--- src/rtl/definitions_pkg.sv ---
// definitions_pkg: shared UART constants, enums and parity-mode decode
package definitions_pkg;
   localparam int CLOCK_RATE = 50_000_000;
   localparam int BAUD_RATE  = 115_200;
   typedef enum logic [1:0] {PAR_NONE = 2'b00, PAR_EVEN = 2'b01, PAR_ODD = 2'b10} parity_mode_e;
   typedef enum logic [2:0] {IDLE, START, DATA, PARITY, STOP, BREAK} uart_tx_state_e;
   // Code 11 is a second encoding of "no parity".
   function automatic parity_mode_e par_mode_decode(input logic [1:0] m);
      return (m == 2'b11) ? PAR_NONE : parity_mode_e'(m);
   endfunction
endpackage

--- src/rtl/uart_baud_tick.sv ---
// uart_baud_tick: bit-period counter producing a tick on the last clk of each bit
// Ports: clk, rst_n (async active-low), clear (hold counter at 0), enable (count),
//        tick (high during the final cycle of the current bit period)
module uart_baud_tick #(
   parameter int CLKS_PER_BIT = 4
) (
   input  logic clk,
   input  logic rst_n,
   input  logic clear,
   input  logic enable,
   output logic tick
);
   localparam int CW = $clog2(CLKS_PER_BIT);
   localparam logic [CW-1:0] LAST = CW'(CLKS_PER_BIT - 1);
   logic [CW-1:0] cnt;
   assign tick = enable && cnt == LAST;
   always_ff @(posedge clk or negedge rst_n)
      if (!rst_n) cnt <= '0;
      else if (clear || !enable) cnt <= '0;
      else cnt <= tick ? '0 : cnt + 1'b1;
endmodule

--- src/rtl/uart_tx_frame.sv ---
// uart_tx_frame: parametrised UART transmitter (DATA_W bits, optional parity, 1/2 stop bits)
// Ports: clk, rst_n (async active-low), enable (low aborts frame), s_valid/s_ready/s_data
//        input handshake with per-word s_par_mode (00 none, 01 even, 10 odd, 11 none) and
//        s_stop2, busy (state != IDLE), done (last stop-bit cycle pulse), tx (idle high).
// Build option: UART_TX_BREAK_EN adds input brk to send a line break followed by one mark bit.
module uart_tx_frame
   import definitions_pkg::*;
#(
   parameter int DATA_W       = 8,
   parameter int CLKS_PER_BIT = CLOCK_RATE / BAUD_RATE
) (
   input  logic              clk,
   input  logic              rst_n,
   input  logic              enable,
   input  logic              s_valid,
   input  logic [DATA_W-1:0] s_data,
   input  logic [1:0]        s_par_mode,
   input  logic              s_stop2,
`ifdef UART_TX_BREAK_EN
   input  logic              brk,
`endif
   output logic              s_ready,
   output logic              busy,
   output logic              done,
   output logic              tx
);
   localparam int IW = $clog2(DATA_W);
   localparam logic [IW-1:0] LAST_BIT = IW'(DATA_W - 1);
   uart_tx_state_e    state;
   parity_mode_e      mode;
   logic [DATA_W-1:0] shreg;
   logic [IW-1:0]     bit_idx;
   logic              par_en, par_bit, stop2_q, stop_idx;
   logic              tick, clear, last_stop, accept, brk_req;
`ifdef UART_TX_BREAK_EN
   assign brk_req = brk;
`else
   assign brk_req = 1'b0;
`endif
   assign mode      = par_mode_decode(s_par_mode);
   assign last_stop = state == STOP && tick && (!stop2_q || stop_idx);
   assign s_ready   = rst_n && enable && !brk_req && (state == IDLE || last_stop);
   assign accept    = s_valid && s_ready;
   assign done      = last_stop;
   assign busy      = state != IDLE;
   // The break itself has no fixed length, so the counter only runs during the trailing mark bit.
   assign clear     = state == IDLE || (state == BREAK && !tx);
   uart_baud_tick #(.CLKS_PER_BIT(CLKS_PER_BIT)) u_tick (
      .clk    (clk),
      .rst_n  (rst_n),
      .clear  (clear),
      .enable (enable),
      .tick   (tick)
   );
   always_ff @(posedge clk or negedge rst_n)
      if (!rst_n) begin
         state    <= IDLE;
         tx       <= 1'b1;
         shreg    <= '0;
         bit_idx  <= '0;
         par_en   <= 1'b0;
         par_bit  <= 1'b0;
         stop2_q  <= 1'b0;
         stop_idx <= 1'b0;
      end else if (!enable) begin
         state <= IDLE;
         tx    <= 1'b1;
      end else if (accept) begin
         state   <= START;
         tx      <= 1'b0;
         shreg   <= s_data;
         par_en  <= mode != PAR_NONE;
         par_bit <= ^s_data ^ (mode == PAR_ODD);
         stop2_q <= s_stop2;
      end else if (brk_req && (state == IDLE || last_stop)) begin
         state <= BREAK;
         tx    <= 1'b0;
      end else
         case (state)
            START:
               if (tick) begin
                  state   <= DATA;
                  tx      <= shreg[0];
                  bit_idx <= '0;
               end
            DATA:
               if (tick) begin
                  if (bit_idx == LAST_BIT) begin
                     state    <= par_en ? PARITY : STOP;
                     tx       <= par_en ? par_bit : 1'b1;
                     stop_idx <= 1'b0;
                  end else begin
                     bit_idx <= bit_idx + 1'b1;
                     shreg   <= shreg >> 1;
                     tx      <= shreg[1];
                  end
               end
            PARITY:
               if (tick) begin
                  state <= STOP;
                  tx    <= 1'b1;
               end
            STOP:
               if (tick) begin
                  if (last_stop) state <= IDLE;
                  else stop_idx <= 1'b1;
               end
            BREAK:
               if (!tx) tx <= !brk_req;
               else if (tick) state <= IDLE;
            default: ;
         endcase
endmodule

--- config.mk ---
export PLATFORM = ihp-sg13g2
export DESIGN_NAME = uart_tx_frame
export DESIGN_NICKNAME = d
export VERILOG_FILES = /design/src/rtl/definitions_pkg.sv /design/src/rtl/uart_baud_tick.sv /design/src/rtl/uart_tx_frame.sv
export SDC_FILE = /design/constraint.sdc
export NUM_CORES = 1
export LEC_CHECK = 0
export CAP_MARGIN = 20
export CELL_PAD_IN_SITES_DETAIL_PLACEMENT = 0
export CELL_PAD_IN_SITES_GLOBAL_PLACEMENT = 2
export CORE_ASPECT_RATIO = 1.75
export CORE_MARGIN = 24
export CORE_UTILIZATION = 41
export CTS_CLUSTER_DIAMETER = 150
export DETAILED_ROUTE_END_ITERATION = 16
export DONT_BUFFER_PORTS = 1
export PLACE_DENSITY = 0.87
export SLEW_MARGIN = 25
export SYNTH_ARGS = -nofsm -noshare
export SYNTH_HDL_FRONTEND = slang
export SYNTH_SLANG_ARGS = --single-unit
export TNS_END_PERCENT = 10
--- constraint.sdc ---
create_clock -name clk -period 1.4 [get_ports clk]
set_input_delay 0.07 -clock clk [delete_from_list [all_inputs] [get_ports clk]]
set_output_delay 0.07 -clock clk [all_outputs]
set_load 0.01 [all_outputs]
--- ihp-sg13g2_excerpts/config.mk ---
# From ihp-sg13g2/config.mk (excerpt)
# The design's config.mk overrides what is set with ?=.
export DONT_USE_CELLS += \
sg13g2_lgcp_1 \
sg13g2_sighold \
sg13g2_slgcp_1 \
sg13g2_dfrbp_2
export CORE_MARGIN ?= 17.5
export PLACE_DENSITY ?= 0.65
export MIN_ROUTING_LAYER    ?= Metal2
export MAX_ROUTING_LAYER    ?= Metal5
--- ihp-sg13g2_excerpts/tech.lef ---
# From ihp-sg13g2/lef/sg13g2_tech.lef (excerpt)
LAYER Metal1
  TYPE ROUTING ;
  DIRECTION HORIZONTAL ;
  PITCH 0.42 ;
  WIDTH 0.16 ;
END Metal1
LAYER Metal2
  TYPE ROUTING ;
  DIRECTION VERTICAL ;
  PITCH 0.48 ;
  WIDTH 0.20 ;
END Metal2
LAYER Metal3
  TYPE ROUTING ;
  DIRECTION HORIZONTAL ;
  PITCH 0.42 ;
  WIDTH 0.20 ;
END Metal3
LAYER Metal4
  TYPE ROUTING ;
  DIRECTION VERTICAL ;
  PITCH 0.48 ;
  WIDTH 0.20 ;
END Metal4
LAYER Metal5
  TYPE ROUTING ;
  DIRECTION HORIZONTAL ;
  PITCH 0.42 ;
  WIDTH 0.20 ;
END Metal5
# From ihp-sg13g2/lef/sg13g2_stdcell.lef (excerpt)
SITE CoreSite
  CLASS CORE ;
  SIZE 0.48 BY 3.78 ;
END CoreSite
--- ihp-sg13g2_excerpts/setRC.tcl ---
# From ihp-sg13g2/setRC.tcl (excerpt)
# Resistance in kohm and capacitance in pF, per um of wire. Final timing uses extracted values instead.
set_layer_rc -layer Metal2 -resistance 2.53519E-03 -capacitance 1.69121E-04
set_layer_rc -layer Metal3 -resistance 1.54329E-03 -capacitance 1.82832E-04
set_layer_rc -layer Metal4 -resistance 6.31424E-04 -capacitance 1.66454E-04
set_layer_rc -layer Metal5 -resistance 6.84051E-04 -capacitance 8.57431E-05
set_wire_rc -signal -resistance 2.07259E-03 -capacitance 1.73072E-04
set_wire_rc -clock -resistance 2.48603E-03 -capacitance 1.44812E-04
--- ihp-sg13g2_excerpts/cells.lib ---
/* An excerpt, not the whole library; the values are those that the flow read. Cells: for some kinds
   of gate, the type with the most total area after synthesis of the first run. It also covers part
   of the worst setup path after synthesis of the first run. Delay tables are given for some arcs of
   that path. Where several tables fit an arc's edges, the slowest sets its delay; tables that set
   no delay on this path are left out. Other cells, attributes and tables are omitted. */
/* ihp-sg13g2/lib/sg13g2_stdcell_typ_1p20V_25C.lib */
library (sg13g2_stdcell_typ_1p20V_25C) {
  delay_model : table_lookup;
  capacitive_load_unit (1,pf);
  leakage_power_unit : "1pW";
  time_unit : "1ns";
  voltage_unit : "1V";
  nom_temperature : 25;
  nom_voltage : 1.2;
  operating_conditions (sg13g2_stdcell_typ_1p20V_25C) {
    process : 1;
    temperature : 25;
    voltage : 1.2;
  }
  lu_table_template (TIMING_DELAY_7x7ds1) {
    variable_1 : input_net_transition;
    variable_2 : total_output_net_capacitance;
  }
  cell (sg13g2_dfrbpq_1) {
    area : 48.9888;
    cell_leakage_power : 510.516;
    pin (Q) {
      direction : "output";
      function : "IQ";
      max_capacitance : 0.3;
    }
    pin (CLK) {
      direction : "input";
      capacitance : 0.00276968;
      rise_capacitance : 0.00296935;
      fall_capacitance : 0.00253673;
    }
    pin (D) {
      direction : "input";
      capacitance : 0.00141962;
      rise_capacitance : 0.00140953;
      fall_capacitance : 0.00142972;
    }
    pin (RESET_B) {
      direction : "input";
      capacitance : 0.00508666;
      rise_capacitance : 0.00509659;
      fall_capacitance : 0.00507838;
    }
    ff (IQ,IQN) {
      clear : "RESET_B'";
      clocked_on : "CLK";
      next_state : "D";
    }
  }
  cell (sg13g2_mux2_1) {
    area : 18.144;
    cell_leakage_power : 246.339;
    pin (X) {
      direction : "output";
      function : "(!S*A0)+(S*A1)";
      max_capacitance : 0.3;
      timing () {
        related_pin : "S";
        timing_sense : negative_unate;
        timing_type : combinational;
        when : "(A0 * !A1)";
        cell_fall (TIMING_DELAY_7x7ds1) {
          index_1 ("0.0186, 0.0966, 0.174, 0.3294, 0.6408, 1.263, 2.5074");
          index_2 ("0.001, 0.0234, 0.039, 0.0648, 0.108, 0.18, 0.3");
          values ( \
            "0.138607, 0.204684, 0.240811, 0.299048, 0.395457, 0.555442, 0.821987", \
            "0.171992, 0.237997, 0.274246, 0.332492, 0.428918, 0.58914, 0.855724", \
            "0.193266, 0.259153, 0.295551, 0.353757, 0.450214, 0.610351, 0.876965", \
            "0.223782, 0.289763, 0.326061, 0.384371, 0.480781, 0.640974, 0.90745", \
            "0.268417, 0.334422, 0.370815, 0.429111, 0.525507, 0.685743, 0.952196", \
            "0.330238, 0.396961, 0.433315, 0.491585, 0.588106, 0.748273, 1.01484", \
            "0.412935, 0.481315, 0.517845, 0.576458, 0.672935, 0.833431, 1.0999" \
          );
        }
      }
    }
    pin (A0) {
      direction : "input";
      capacitance : 0.00278055;
      rise_capacitance : 0.00282301;
      fall_capacitance : 0.00273808;
    }
    pin (A1) {
      direction : "input";
      capacitance : 0.00288461;
      rise_capacitance : 0.0029269;
      fall_capacitance : 0.00284232;
    }
    pin (S) {
      direction : "input";
      capacitance : 0.00505031;
      rise_capacitance : 0.00509659;
      fall_capacitance : 0.00500403;
    }
  }
  cell (sg13g2_nor2_1) {
    area : 7.2576;
    cell_leakage_power : 82.9235;
    pin (Y) {
      direction : "output";
      function : "!(A+B)";
      max_capacitance : 0.3;
    }
    pin (A) {
      direction : "input";
      capacitance : 0.00304068;
      rise_capacitance : 0.00301218;
      fall_capacitance : 0.00306918;
    }
    pin (B) {
      direction : "input";
      capacitance : 0.00291906;
      rise_capacitance : 0.00299277;
      fall_capacitance : 0.00284534;
    }
  }
  cell (sg13g2_nor2b_1) {
    area : 9.072;
    pin (Y) {
      direction : "output";
      function : "!(A+!B_N)";
      max_capacitance : 0.3;
      timing () {
        related_pin : "B_N";
        timing_sense : positive_unate;
        timing_type : combinational;
        cell_rise (TIMING_DELAY_7x7ds1) {
          index_1 ("0.0186, 0.0966, 0.174, 0.3294, 0.6408, 1.263, 2.5074");
          index_2 ("0.001, 0.0234, 0.039, 0.0648, 0.108, 0.18, 0.3");
          values ( \
            "0.0718906, 0.203199, 0.292994, 0.441362, 0.689935, 1.10338, 1.79305", \
            "0.105429, 0.236985, 0.327056, 0.475574, 0.724119, 1.13847, 1.82787", \
            "0.126989, 0.258726, 0.348764, 0.49739, 0.746092, 1.15988, 1.85035", \
            "0.15766, 0.290193, 0.380441, 0.529099, 0.777586, 1.19165, 1.88131", \
            "0.199678, 0.335331, 0.425212, 0.574097, 0.822785, 1.23694, 1.92687", \
            "0.257633, 0.399417, 0.489182, 0.638048, 0.887326, 1.3009, 1.99071", \
            "0.33249, 0.488753, 0.578974, 0.728364, 0.977157, 1.39116, 2.08124" \
          );
        }
      }
    }
    pin (A) {
      direction : "input";
      capacitance : 0.00292348;
      rise_capacitance : 0.00299738;
      fall_capacitance : 0.00284958;
    }
    pin (B_N) {
      direction : "input";
      capacitance : 0.00226593;
      rise_capacitance : 0.00229613;
      fall_capacitance : 0.00223574;
    }
  }
  cell (sg13g2_o21ai_1) {
    area : 9.072;
    cell_leakage_power : 126.64;
    pin (Y) {
      direction : "output";
      function : "!((A1+A2)*B1)";
      max_capacitance : 0.3;
    }
    pin (A1) {
      direction : "input";
      capacitance : 0.00337155;
      rise_capacitance : 0.00346418;
      fall_capacitance : 0.00327892;
    }
    pin (A2) {
      direction : "input";
      capacitance : 0.0033406;
      rise_capacitance : 0.00352754;
      fall_capacitance : 0.00315366;
    }
    pin (B1) {
      direction : "input";
      capacitance : 0.00320963;
      rise_capacitance : 0.00329962;
      fall_capacitance : 0.00311964;
    }
  }
  cell (sg13g2_or2_1) {
    area : 9.072;
    pin (X) {
      direction : "output";
      function : "(A+B)";
      max_capacitance : 0.3;
      timing () {
        related_pin : "A";
        timing_sense : positive_unate;
        timing_type : combinational;
        cell_fall (TIMING_DELAY_7x7ds1) {
          index_1 ("0.0186, 0.0966, 0.174, 0.3294, 0.6408, 1.263, 2.5074");
          index_2 ("0.001, 0.0234, 0.039, 0.0648, 0.108, 0.18, 0.3");
          values ( \
            "0.0927283, 0.157376, 0.193404, 0.251186, 0.347438, 0.507274, 0.773598", \
            "0.122088, 0.187558, 0.223618, 0.281505, 0.377676, 0.537585, 0.803749", \
            "0.142595, 0.209748, 0.246085, 0.304107, 0.400403, 0.56034, 0.826462", \
            "0.172335, 0.242905, 0.279786, 0.338107, 0.434607, 0.594686, 0.861024", \
            "0.213307, 0.291009, 0.328787, 0.387454, 0.484162, 0.64445, 0.910705", \
            "0.26711, 0.357022, 0.396859, 0.456482, 0.553222, 0.713341, 0.979829", \
            "0.336375, 0.446058, 0.490839, 0.553883, 0.653295, 0.813734, 1.08136" \
          );
        }
      }
    }
    pin (A) {
      direction : "input";
      capacitance : 0.00246875;
      rise_capacitance : 0.0024593;
      fall_capacitance : 0.00247819;
    }
    pin (B) {
      direction : "input";
      capacitance : 0.00229712;
      rise_capacitance : 0.00234896;
      fall_capacitance : 0.00224527;
    }
  }
  cell (sg13g2_xnor2_1) {
    area : 14.5152;
    cell_leakage_power : 194.767;
    pin (Y) {
      direction : "output";
      function : "!(A^B)";
      max_capacitance : 0.3;
    }
    pin (A) {
      direction : "input";
      capacitance : 0.00562179;
      rise_capacitance : 0.00565498;
      fall_capacitance : 0.0055886;
    }
    pin (B) {
      direction : "input";
      capacitance : 0.00508831;
      rise_capacitance : 0.00510961;
      fall_capacitance : 0.00506701;
    }
  }
}
* Cells and area after synthesis of the first run, for the excerpt's cell types *
instances and area
  cell                           count  area of all instances (um^2)
  dfrbpq_1                       28     1,371.7
  mux2_1                         17     308.4
  xnor2_1                        13     188.7
  o21ai_1                        17     154.2
  nor2_1                         21     152.4
  nor2b_1                        5      45.4
  or2_1                          4      36.3
  types not in the excerpt (17)  81     732.9
  total                          186    2,990.1

* Slew, load and delay along the worst setup path after synthesis of the first run *
Ideal clock, no wire load.

launch
  path type = register to register
  launch clock arrival = 0.0000 ns

arc by arc
  cell      pins      edge in and out  slew at the input (ns)  output load (pF)  cell delay (ns)
  dfrbpq_1  CLK -> Q  rise -> rise     0.0000                  0.0052            0.1596
  nor2b_1   B_N -> Y  rise -> rise     0.0333                  0.0031            0.0908
  nand4_1   C -> Y    rise -> fall     0.0498                  0.0119            0.1766
  or2_1     A -> X    fall -> fall     0.1671                  0.0036            0.1484
  buf_4     A -> X    fall -> fall     0.0321                  0.0340            0.0919
  nor2_2    A -> Y    fall -> rise     0.0407                  0.0416            0.1680
  mux2_1    S -> X    rise -> fall     0.2007                  0.0028            0.2039
  mux2_1    A1 -> X   fall -> fall     0.0351                  0.0014            0.1052

at the end point
  arrival = 1.1443 ns
  data required time = 1.2782 ns
  setup slack = 0.1340 ns

==> results.ini, run 1 <==
[run_status]
status = finished clean

[sta]
tightest_slew_ns = 0.2287
final.setup.tns_ns = 0
max_freq_ghz = 0.7426
slew_viol_final = 0
finalSetupViolCount = 0
final_hold_viol_count = 0
timing.final.crit_share_pct = 96.18
clock_skew_ns = 0.003310
finalWorstPathRequiredPeriod_ns = 1.347
whs_ns = 0.02620
drv_fanout = 0
rsz0062_at_grt = yes
slew_headroom_pct = 90.88
setup_ws_ns = 0.05343

[logic_synthesis]
yosysTopAreaCell = dfrbpq_1
synth_most_common_cell = dfrbpq_1
ys.warnings.count = 1
syn_area_per_cell_sq_um = 16.08
netlist.area_leader.share_pct = 45.87
synthTopCellsByArea = dfrbpq_1 (46%), mux2_1 (10%), xnor2_1 (6.3%)
yosysSeqAreaShare_pct = 45.87
synth-main-ff-cell = dfrbpq_1
ys_types = 24
synth_common_cells = dfrbpq_1 (28), nor2_1 (21), nand2_1 (18)
syn_nets = 201
yosys_register_bits = 28
synth_area_sq_mm = 0.002990
netlist_instances = 186

[run]
cap_violations = 0

[placement]
routabilityCongestion = 0.4957
port_buffers = 0
dpl_cell_area_sq_mm = 0.003052
hpwl_microns = 4436
post-place-ws_ns = 0.08020

[setup_path]
cp.required_ns = 1.49
cp_slowest_stage_delay_ns = 0.19
path_cells = nor2b_2, nand4_1, buf_2, nor3_1, o21ai_1, buf_1, mux2_1
crit_type = flip-flop to flip-flop
end_kind = flip-flop
path_buf_inv = 2
cp_top_family = simple AND/OR/NAND/NOR gates
r2r_slack_ns = 0.05
startpoint_type = flip-flop
cp_slowest_cell = dfrbpq_1
arrival_ns = 1.43
cp_max_fo = 5

[finish]
syn_to_final_growth_pct = 14.08
n_antenna_cell = 0
fin_area_sq_mm = 0.003411
final_nets = 239
drive_gt1_share_pct = 6.306

[floorplan]
fp.dieArea_sq_mm = 0.01812
placementRows = 29
die_w_microns = 112.6
nWellTaps = 0
ioPinCount = 19
die_h_microns = 161.0
start_util_pct = 42.41
core-area_sq_mm = 0.007051

[grt]
antenna_found_initial = 0
grt_pass1_wl_microns = 9388
grt.overflow.total = 0
grt_pass1_vias = 1429
grt_max_degree = 29
track_usage_pct = 4.790

[routing]
firstDrtPassIters = 4
wl_metal3_microns = 2058
dr_wl_metal4_microns = 524
viasPerCell = 6.518
wl_microns = 6012
via_count = 1447
post_drt_wl_per_cell_microns = 27.08
wl_metal2_microns = 3429
drc = 0
ant_nets = 0
first_iter_violations = 145

[clock_tree]
root_buffer = buf_4
cts_buffers = 5
clkSinkCount = 28
h-tree-depth = 2
cts.clk_slew.worst_paths_ns = 0.05
clk_latency_ns = 0.20
cts_tree = done
cts_buffer_depth = 2

[pwr]
power_w = 0.002405
power_density_mw_per_mm2 = 705.1
p_leak_nw = 242.1
peakVddDrop_mv = 11.57

[min_path]
holdCritPathClass = primary input to flip-flop

per-layer routing:
metal,GRT usage [%],vias to the layer above,part of all wire [%]
Metal4,0,0,8.7
Metal1,-,736,-
Metal5,0,-,0
Metal2,14.44,644,57
Metal3,5.717,67,34
power breakdown:
| group | total [W] | internal [W] | switching [W] |
|---|---|---|---|
| combinational | 0.000658 | 0.000314 | 0.000344 |
| clock | 0.000301 | 0.000132 | 0.000168 |
| sequential | 0.00145 | 0.00135 | 0.0000998 |
what timing repair did:
item                                    CTS  global route
pin swaps                                 0             3
hold buffers                             11             0
hold endpoints to repair                 39             0
endpoints found under the setup margin    2            13
setup buffers                             0             6
resized for setup                         1             6
layout make-up:
type                            count  area, sq um
Sequential cell                    28         1372
Inverter                            9        50.80
Clock buffer                        5        72.58
Timing Repair Buffer               37        395.5
Fill cell                         425         3640
Multi-Input combinational cell    143         1520
metrics by stage:
stage | utilization [%] | instances
after floorplan | - | 186
after global placement | 43.28 | 195
after detailed placement | 43.28 | 195
after CTS | 46.91 | 211
after global routing | 48.38 | 222
final | 48.38 | 222
path summary, 6_finish.rpt:
check / start / endpoint / depth (start not counted)
max: u_tick.cnt[4] / shreg[3] / 7
min: s_par_mode[0] / par_en / 2
max reg2reg: u_tick.cnt[4] / shreg[3] / 7
min reg2reg: par_bit / par_bit / 2
max in group asynchronous: rst_n / par_bit / 3
min in group asynchronous: rst_n / state[1] / 3
registers in the layout, indices dropped and copies added (netlist names):
signal      flops
par_bit         1
par_en          1
stop2_q         1
tx              1
bit_idx         3
state           3
shreg           8
u_tick.cnt      9
stop_idx        1
placed cells by master (no fill, tap or decap), types with 4 or more instances in the layout:
cell type	n
o21ai_1	17
nand4_1	7
xnor2_1	13
a21oi_1	8
dlygate4sd3_1	11
buf_1	22
nand3_1	8
mux2_1	17
dfrbpq_1	28
nor3_1	8
buf_4	6
xor2_1	4
nand2_1	18
or2_1	4
inv_1	8
nor2_1	20
nor2b_1	4
nand2b_1	4
worst reg2reg max path: stages (launching register included):
cell and delay [ns]:
dfrbpq_1 0.19, nor2b_2 0.10, nand4_1 0.18, buf_2 0.14, nor3_1 0.13, o21ai_1 0.16, buf_1 0.17, mux2_1 0.16
kinds of logic (layout without fill, tap and decap cells):
kind of cell / after synthesis / count (layout) / synth area share [%]
AO/OA/AOI/OAI: 31 / 31 / 9.949
multiplexers: 17 / 17 / 10.32
AND/OR/NAND/NOR: 78 / 78 / 21.91
flip-flops: 28 / 28 / 45.87
XOR/XNOR: 17 / 17 / 8.253
buffers and inverters: 15 / 51 / 3.702
Power figures use the tool's default switching activity.
==> inputs of run 2 (changes only) <==
MAX_ROUTING_LAYER = Metal4   (was unset)
==> run 2 against run 1 <==
Against the previous run:
- cell count did not move
- clock skew barely moved
- power fell by 0.14%
- register-to-register slack barely moved
- die area did not move
- fmax fell by 0.79%
- clock power barely moved
- worst hold slack improved by 0.00057 ns
- utilization did not move
- largest cell class unchanged
- largest power group unchanged
==> results.ini, run 2 (synthesized netlist as in run 1, its figures left out) <==
[floorplan]
core-area_sq_mm = 0.007051  ; unchanged
fp.dieArea_sq_mm = 0.01812  ; unchanged
nWellTaps = 0  ; unchanged
start_util_pct = 42.41  ; unchanged
die_w_microns = 112.6  ; unchanged
ioPinCount = 19  ; unchanged
placementRows = 29  ; unchanged
die_h_microns = 161.0  ; unchanged

[clock_tree]
clkSinkCount = 28  ; unchanged
cts.clk_slew.worst_paths_ns = 0.05  ; about the same
cts_buffer_depth = 2  ; unchanged
h-tree-depth = 2  ; unchanged
root_buffer = buf_4  ; unchanged
clk_latency_ns = 0.20  ; about the same
cts_tree = done  ; unchanged
cts_buffers = 5  ; unchanged

[setup_path]
arrival_ns = 1.44  ; was 1.43 ns
cp_slowest_stage_delay_ns = 0.19  ; about the same
cp_max_fo = 5  ; unchanged
cp_slowest_cell = dfrbpq_1  ; unchanged
startpoint_type = flip-flop  ; unchanged
cp_top_family = simple AND/OR/NAND/NOR gates  ; unchanged
cp.required_ns = 1.48  ; was 1.49 ns
end_kind = flip-flop  ; unchanged
path_cells = nor2b_2, nand4_1, buf_2, nor3_1, o21ai_1, buf_1, mux2_1  ; unchanged
crit_type = flip-flop to flip-flop  ; unchanged
path_buf_inv = 2  ; unchanged

[pwr]
swShare_pct = 25.35  ; was 25.45%
combPwrFrac_pct = 27.3  ; was 27.4%
peakVddDrop_mv = 11.58  ; was 11.57 mV
clockPowerShare_pct = 12.5  ; about the same
power_w = 0.002402  ; was 0.002405 W
p_int_w = 0.001793  ; about the same
p_switching_w = 0.0006089  ; was 0.0006121 W
power_density_mw_per_mm2 = 704.1  ; was 705.1 mW/mm^2
p_leak_nw = 242.1  ; unchanged
power_frac_seq_pct = 60.3  ; was 60.1%

[routing]
via_count = 1456  ; was 1,447
viasPerCell = 6.559  ; was 6.518
drc = 0  ; unchanged
post_drt_wl_per_cell_microns = 27.06  ; was 27.08 microns
wl_microns = 6007  ; was 6012 microns
first_iter_violations = 178  ; was 145
ant_nets = 0  ; unchanged
firstDrtPassIters = 4  ; unchanged

[sta]
timing.final.crit_share_pct = 96.95  ; was 96.18%
drv_fanout = 0  ; unchanged
setup_ws_ns = 0.04268  ; was 0.05343 ns
tightest_slew_ns = 0.2314  ; was 0.2287 ns
rsz0062_at_grt = yes  ; unchanged
clock_skew_ns = 0.003803  ; was 0.003310 ns
final_hold_viol_count = 0  ; unchanged
max_freq_ghz = 0.7367  ; was 0.7426 GHz
finalSetupViolCount = 0  ; unchanged
slew_viol_final = 0  ; unchanged
final.setup.tns_ns = 0  ; unchanged
slew_headroom_pct = 90.77  ; was 90.88%
finalWorstPathRequiredPeriod_ns = 1.357  ; was 1.347 ns

[grt]
antenna_found_initial = 0  ; unchanged
track_usage_pct = 6.584  ; was 4.790%
grt.overflow.total = 0  ; unchanged
grt_max_degree = 29  ; unchanged
grt_pass1_wl_microns = 9388  ; unchanged
grt_pass1_vias = 1432  ; was 1,429

[finish]
top_regs = u_tick.cnt x9, shreg x8  ; unchanged
register_area_sq_mm = 0.001372  ; unchanged
fillers = 425  ; unchanged
final_nets = 239  ; unchanged
largest_register_ffs = 9  ; unchanged
final-instance-count-excl-fill = 222  ; unchanged
regMostFlops = u_tick.cnt  ; unchanged
syn_to_final_growth_pct = 14.08  ; unchanged
n_antenna_cell = 0  ; unchanged
drive_gt1_share_pct = 6.306  ; unchanged
multi_input_area_sq_mm = 0.001520  ; unchanged
layout_common_cells = dfrbpq_1 (28), buf_1 (22), nor2_1 (20)  ; unchanged
final_common_cell = dfrbpq_1  ; unchanged

[run]
cap_violations = 0  ; unchanged

[placement]
port_buffers = 0  ; unchanged
hpwl_microns = 4436  ; unchanged
dp_cells = 195  ; unchanged
post-place-ws_ns = 0.08020  ; unchanged
routabilityCongestion = 0.6113  ; was 0.4957

[min_path]
holdCritPathClass = primary input to flip-flop  ; unchanged

[run_status]
status = finished clean  ; unchanged

==> run 2: metrics by stage <==
stage | utilization [%] | instance area [sq um] | hold slack, ns
floorplan | - | 2990 | 0.1670
global placement | 43.28 | 3052 | 0.1850
detailed placement | 43.28 | 3052 | 0.1835
CTS | 46.91 | 3308 | 0.01110
global route | 48.38 | 3411 | 0.01270
finish | 48.38 | 3411 | 0.02676
==> run 2: power by group through the flow <==
stage | logic, W | registers (W) | clock network (W)
floorplan | 0.000468 | 0.00143 | 0
global placement | 0.000607 | 0.00146 | 0
detailed placement | 0.000610 | 0.00146 | 0
CTS | 0.000644 | 0.00145 | 0.000310
global route | 0.000730 | 0.00147 | 0.000342
finish | 0.000655 | 0.00145 | 0.000299
==> run 2: path summary, 6_finish.rpt <==
kind	from	end	slack (ns)	cells past startpoint
setup / recovery	u_tick.cnt[4]	shreg[3]	0.04	7
hold / removal	s_par_mode[0]	par_en	0.03	2
max in group asynchronous	rst_n	par_bit	0.62	3
hold reg to reg	par_bit	par_bit	0.29	2
min in group asynchronous	rst_n	state[1]	0.67	3
setup reg to reg	u_tick.cnt[4]	shreg[3]	0.04	7
==> run 2: final cells by class <==
cell class | instances | share of cell area [%]
inverters | 9 | 1.489
repair buffers | 37 | 11.60
flip-flops and latches | 28 | 40.21
clock buffers | 5 | 2.128
multi-input cells | 143 | 44.57
==> run 2: layer usage <==
metal | global-route usage (%) | routed length (microns) | vias to the layer above
Metal1 | - | - | 735
Metal2 | 14.36 | 3489 | 658
Metal3 | 5.657 | 2105 | 63
Metal4 | 0 | 412 | 0
Metal5 | - | 0 | -
==> run 2: worst register-to-register path: cells and delay by family, from the launching register on <==
kind | cells | stage delay [ns]
buf+inv | 2 | 0.31
compound gates | 1 | 0.16
mux | 1 | 0.16
flops | 1 | 0.19
simple gates | 3 | 0.42
==> run 2: what timing repair did <==
| item | in CTS | in global routing |
|---|---|---|
| setup endpoints to repair | 2 | 13 |
| setup buffers | 0 | 6 |
| hold buffers | 11 | 0 |
| hold endpoints to repair | 39 | 0 |
| pin swaps | 0 | 3 |
| resized for setup | 1 | 6 |
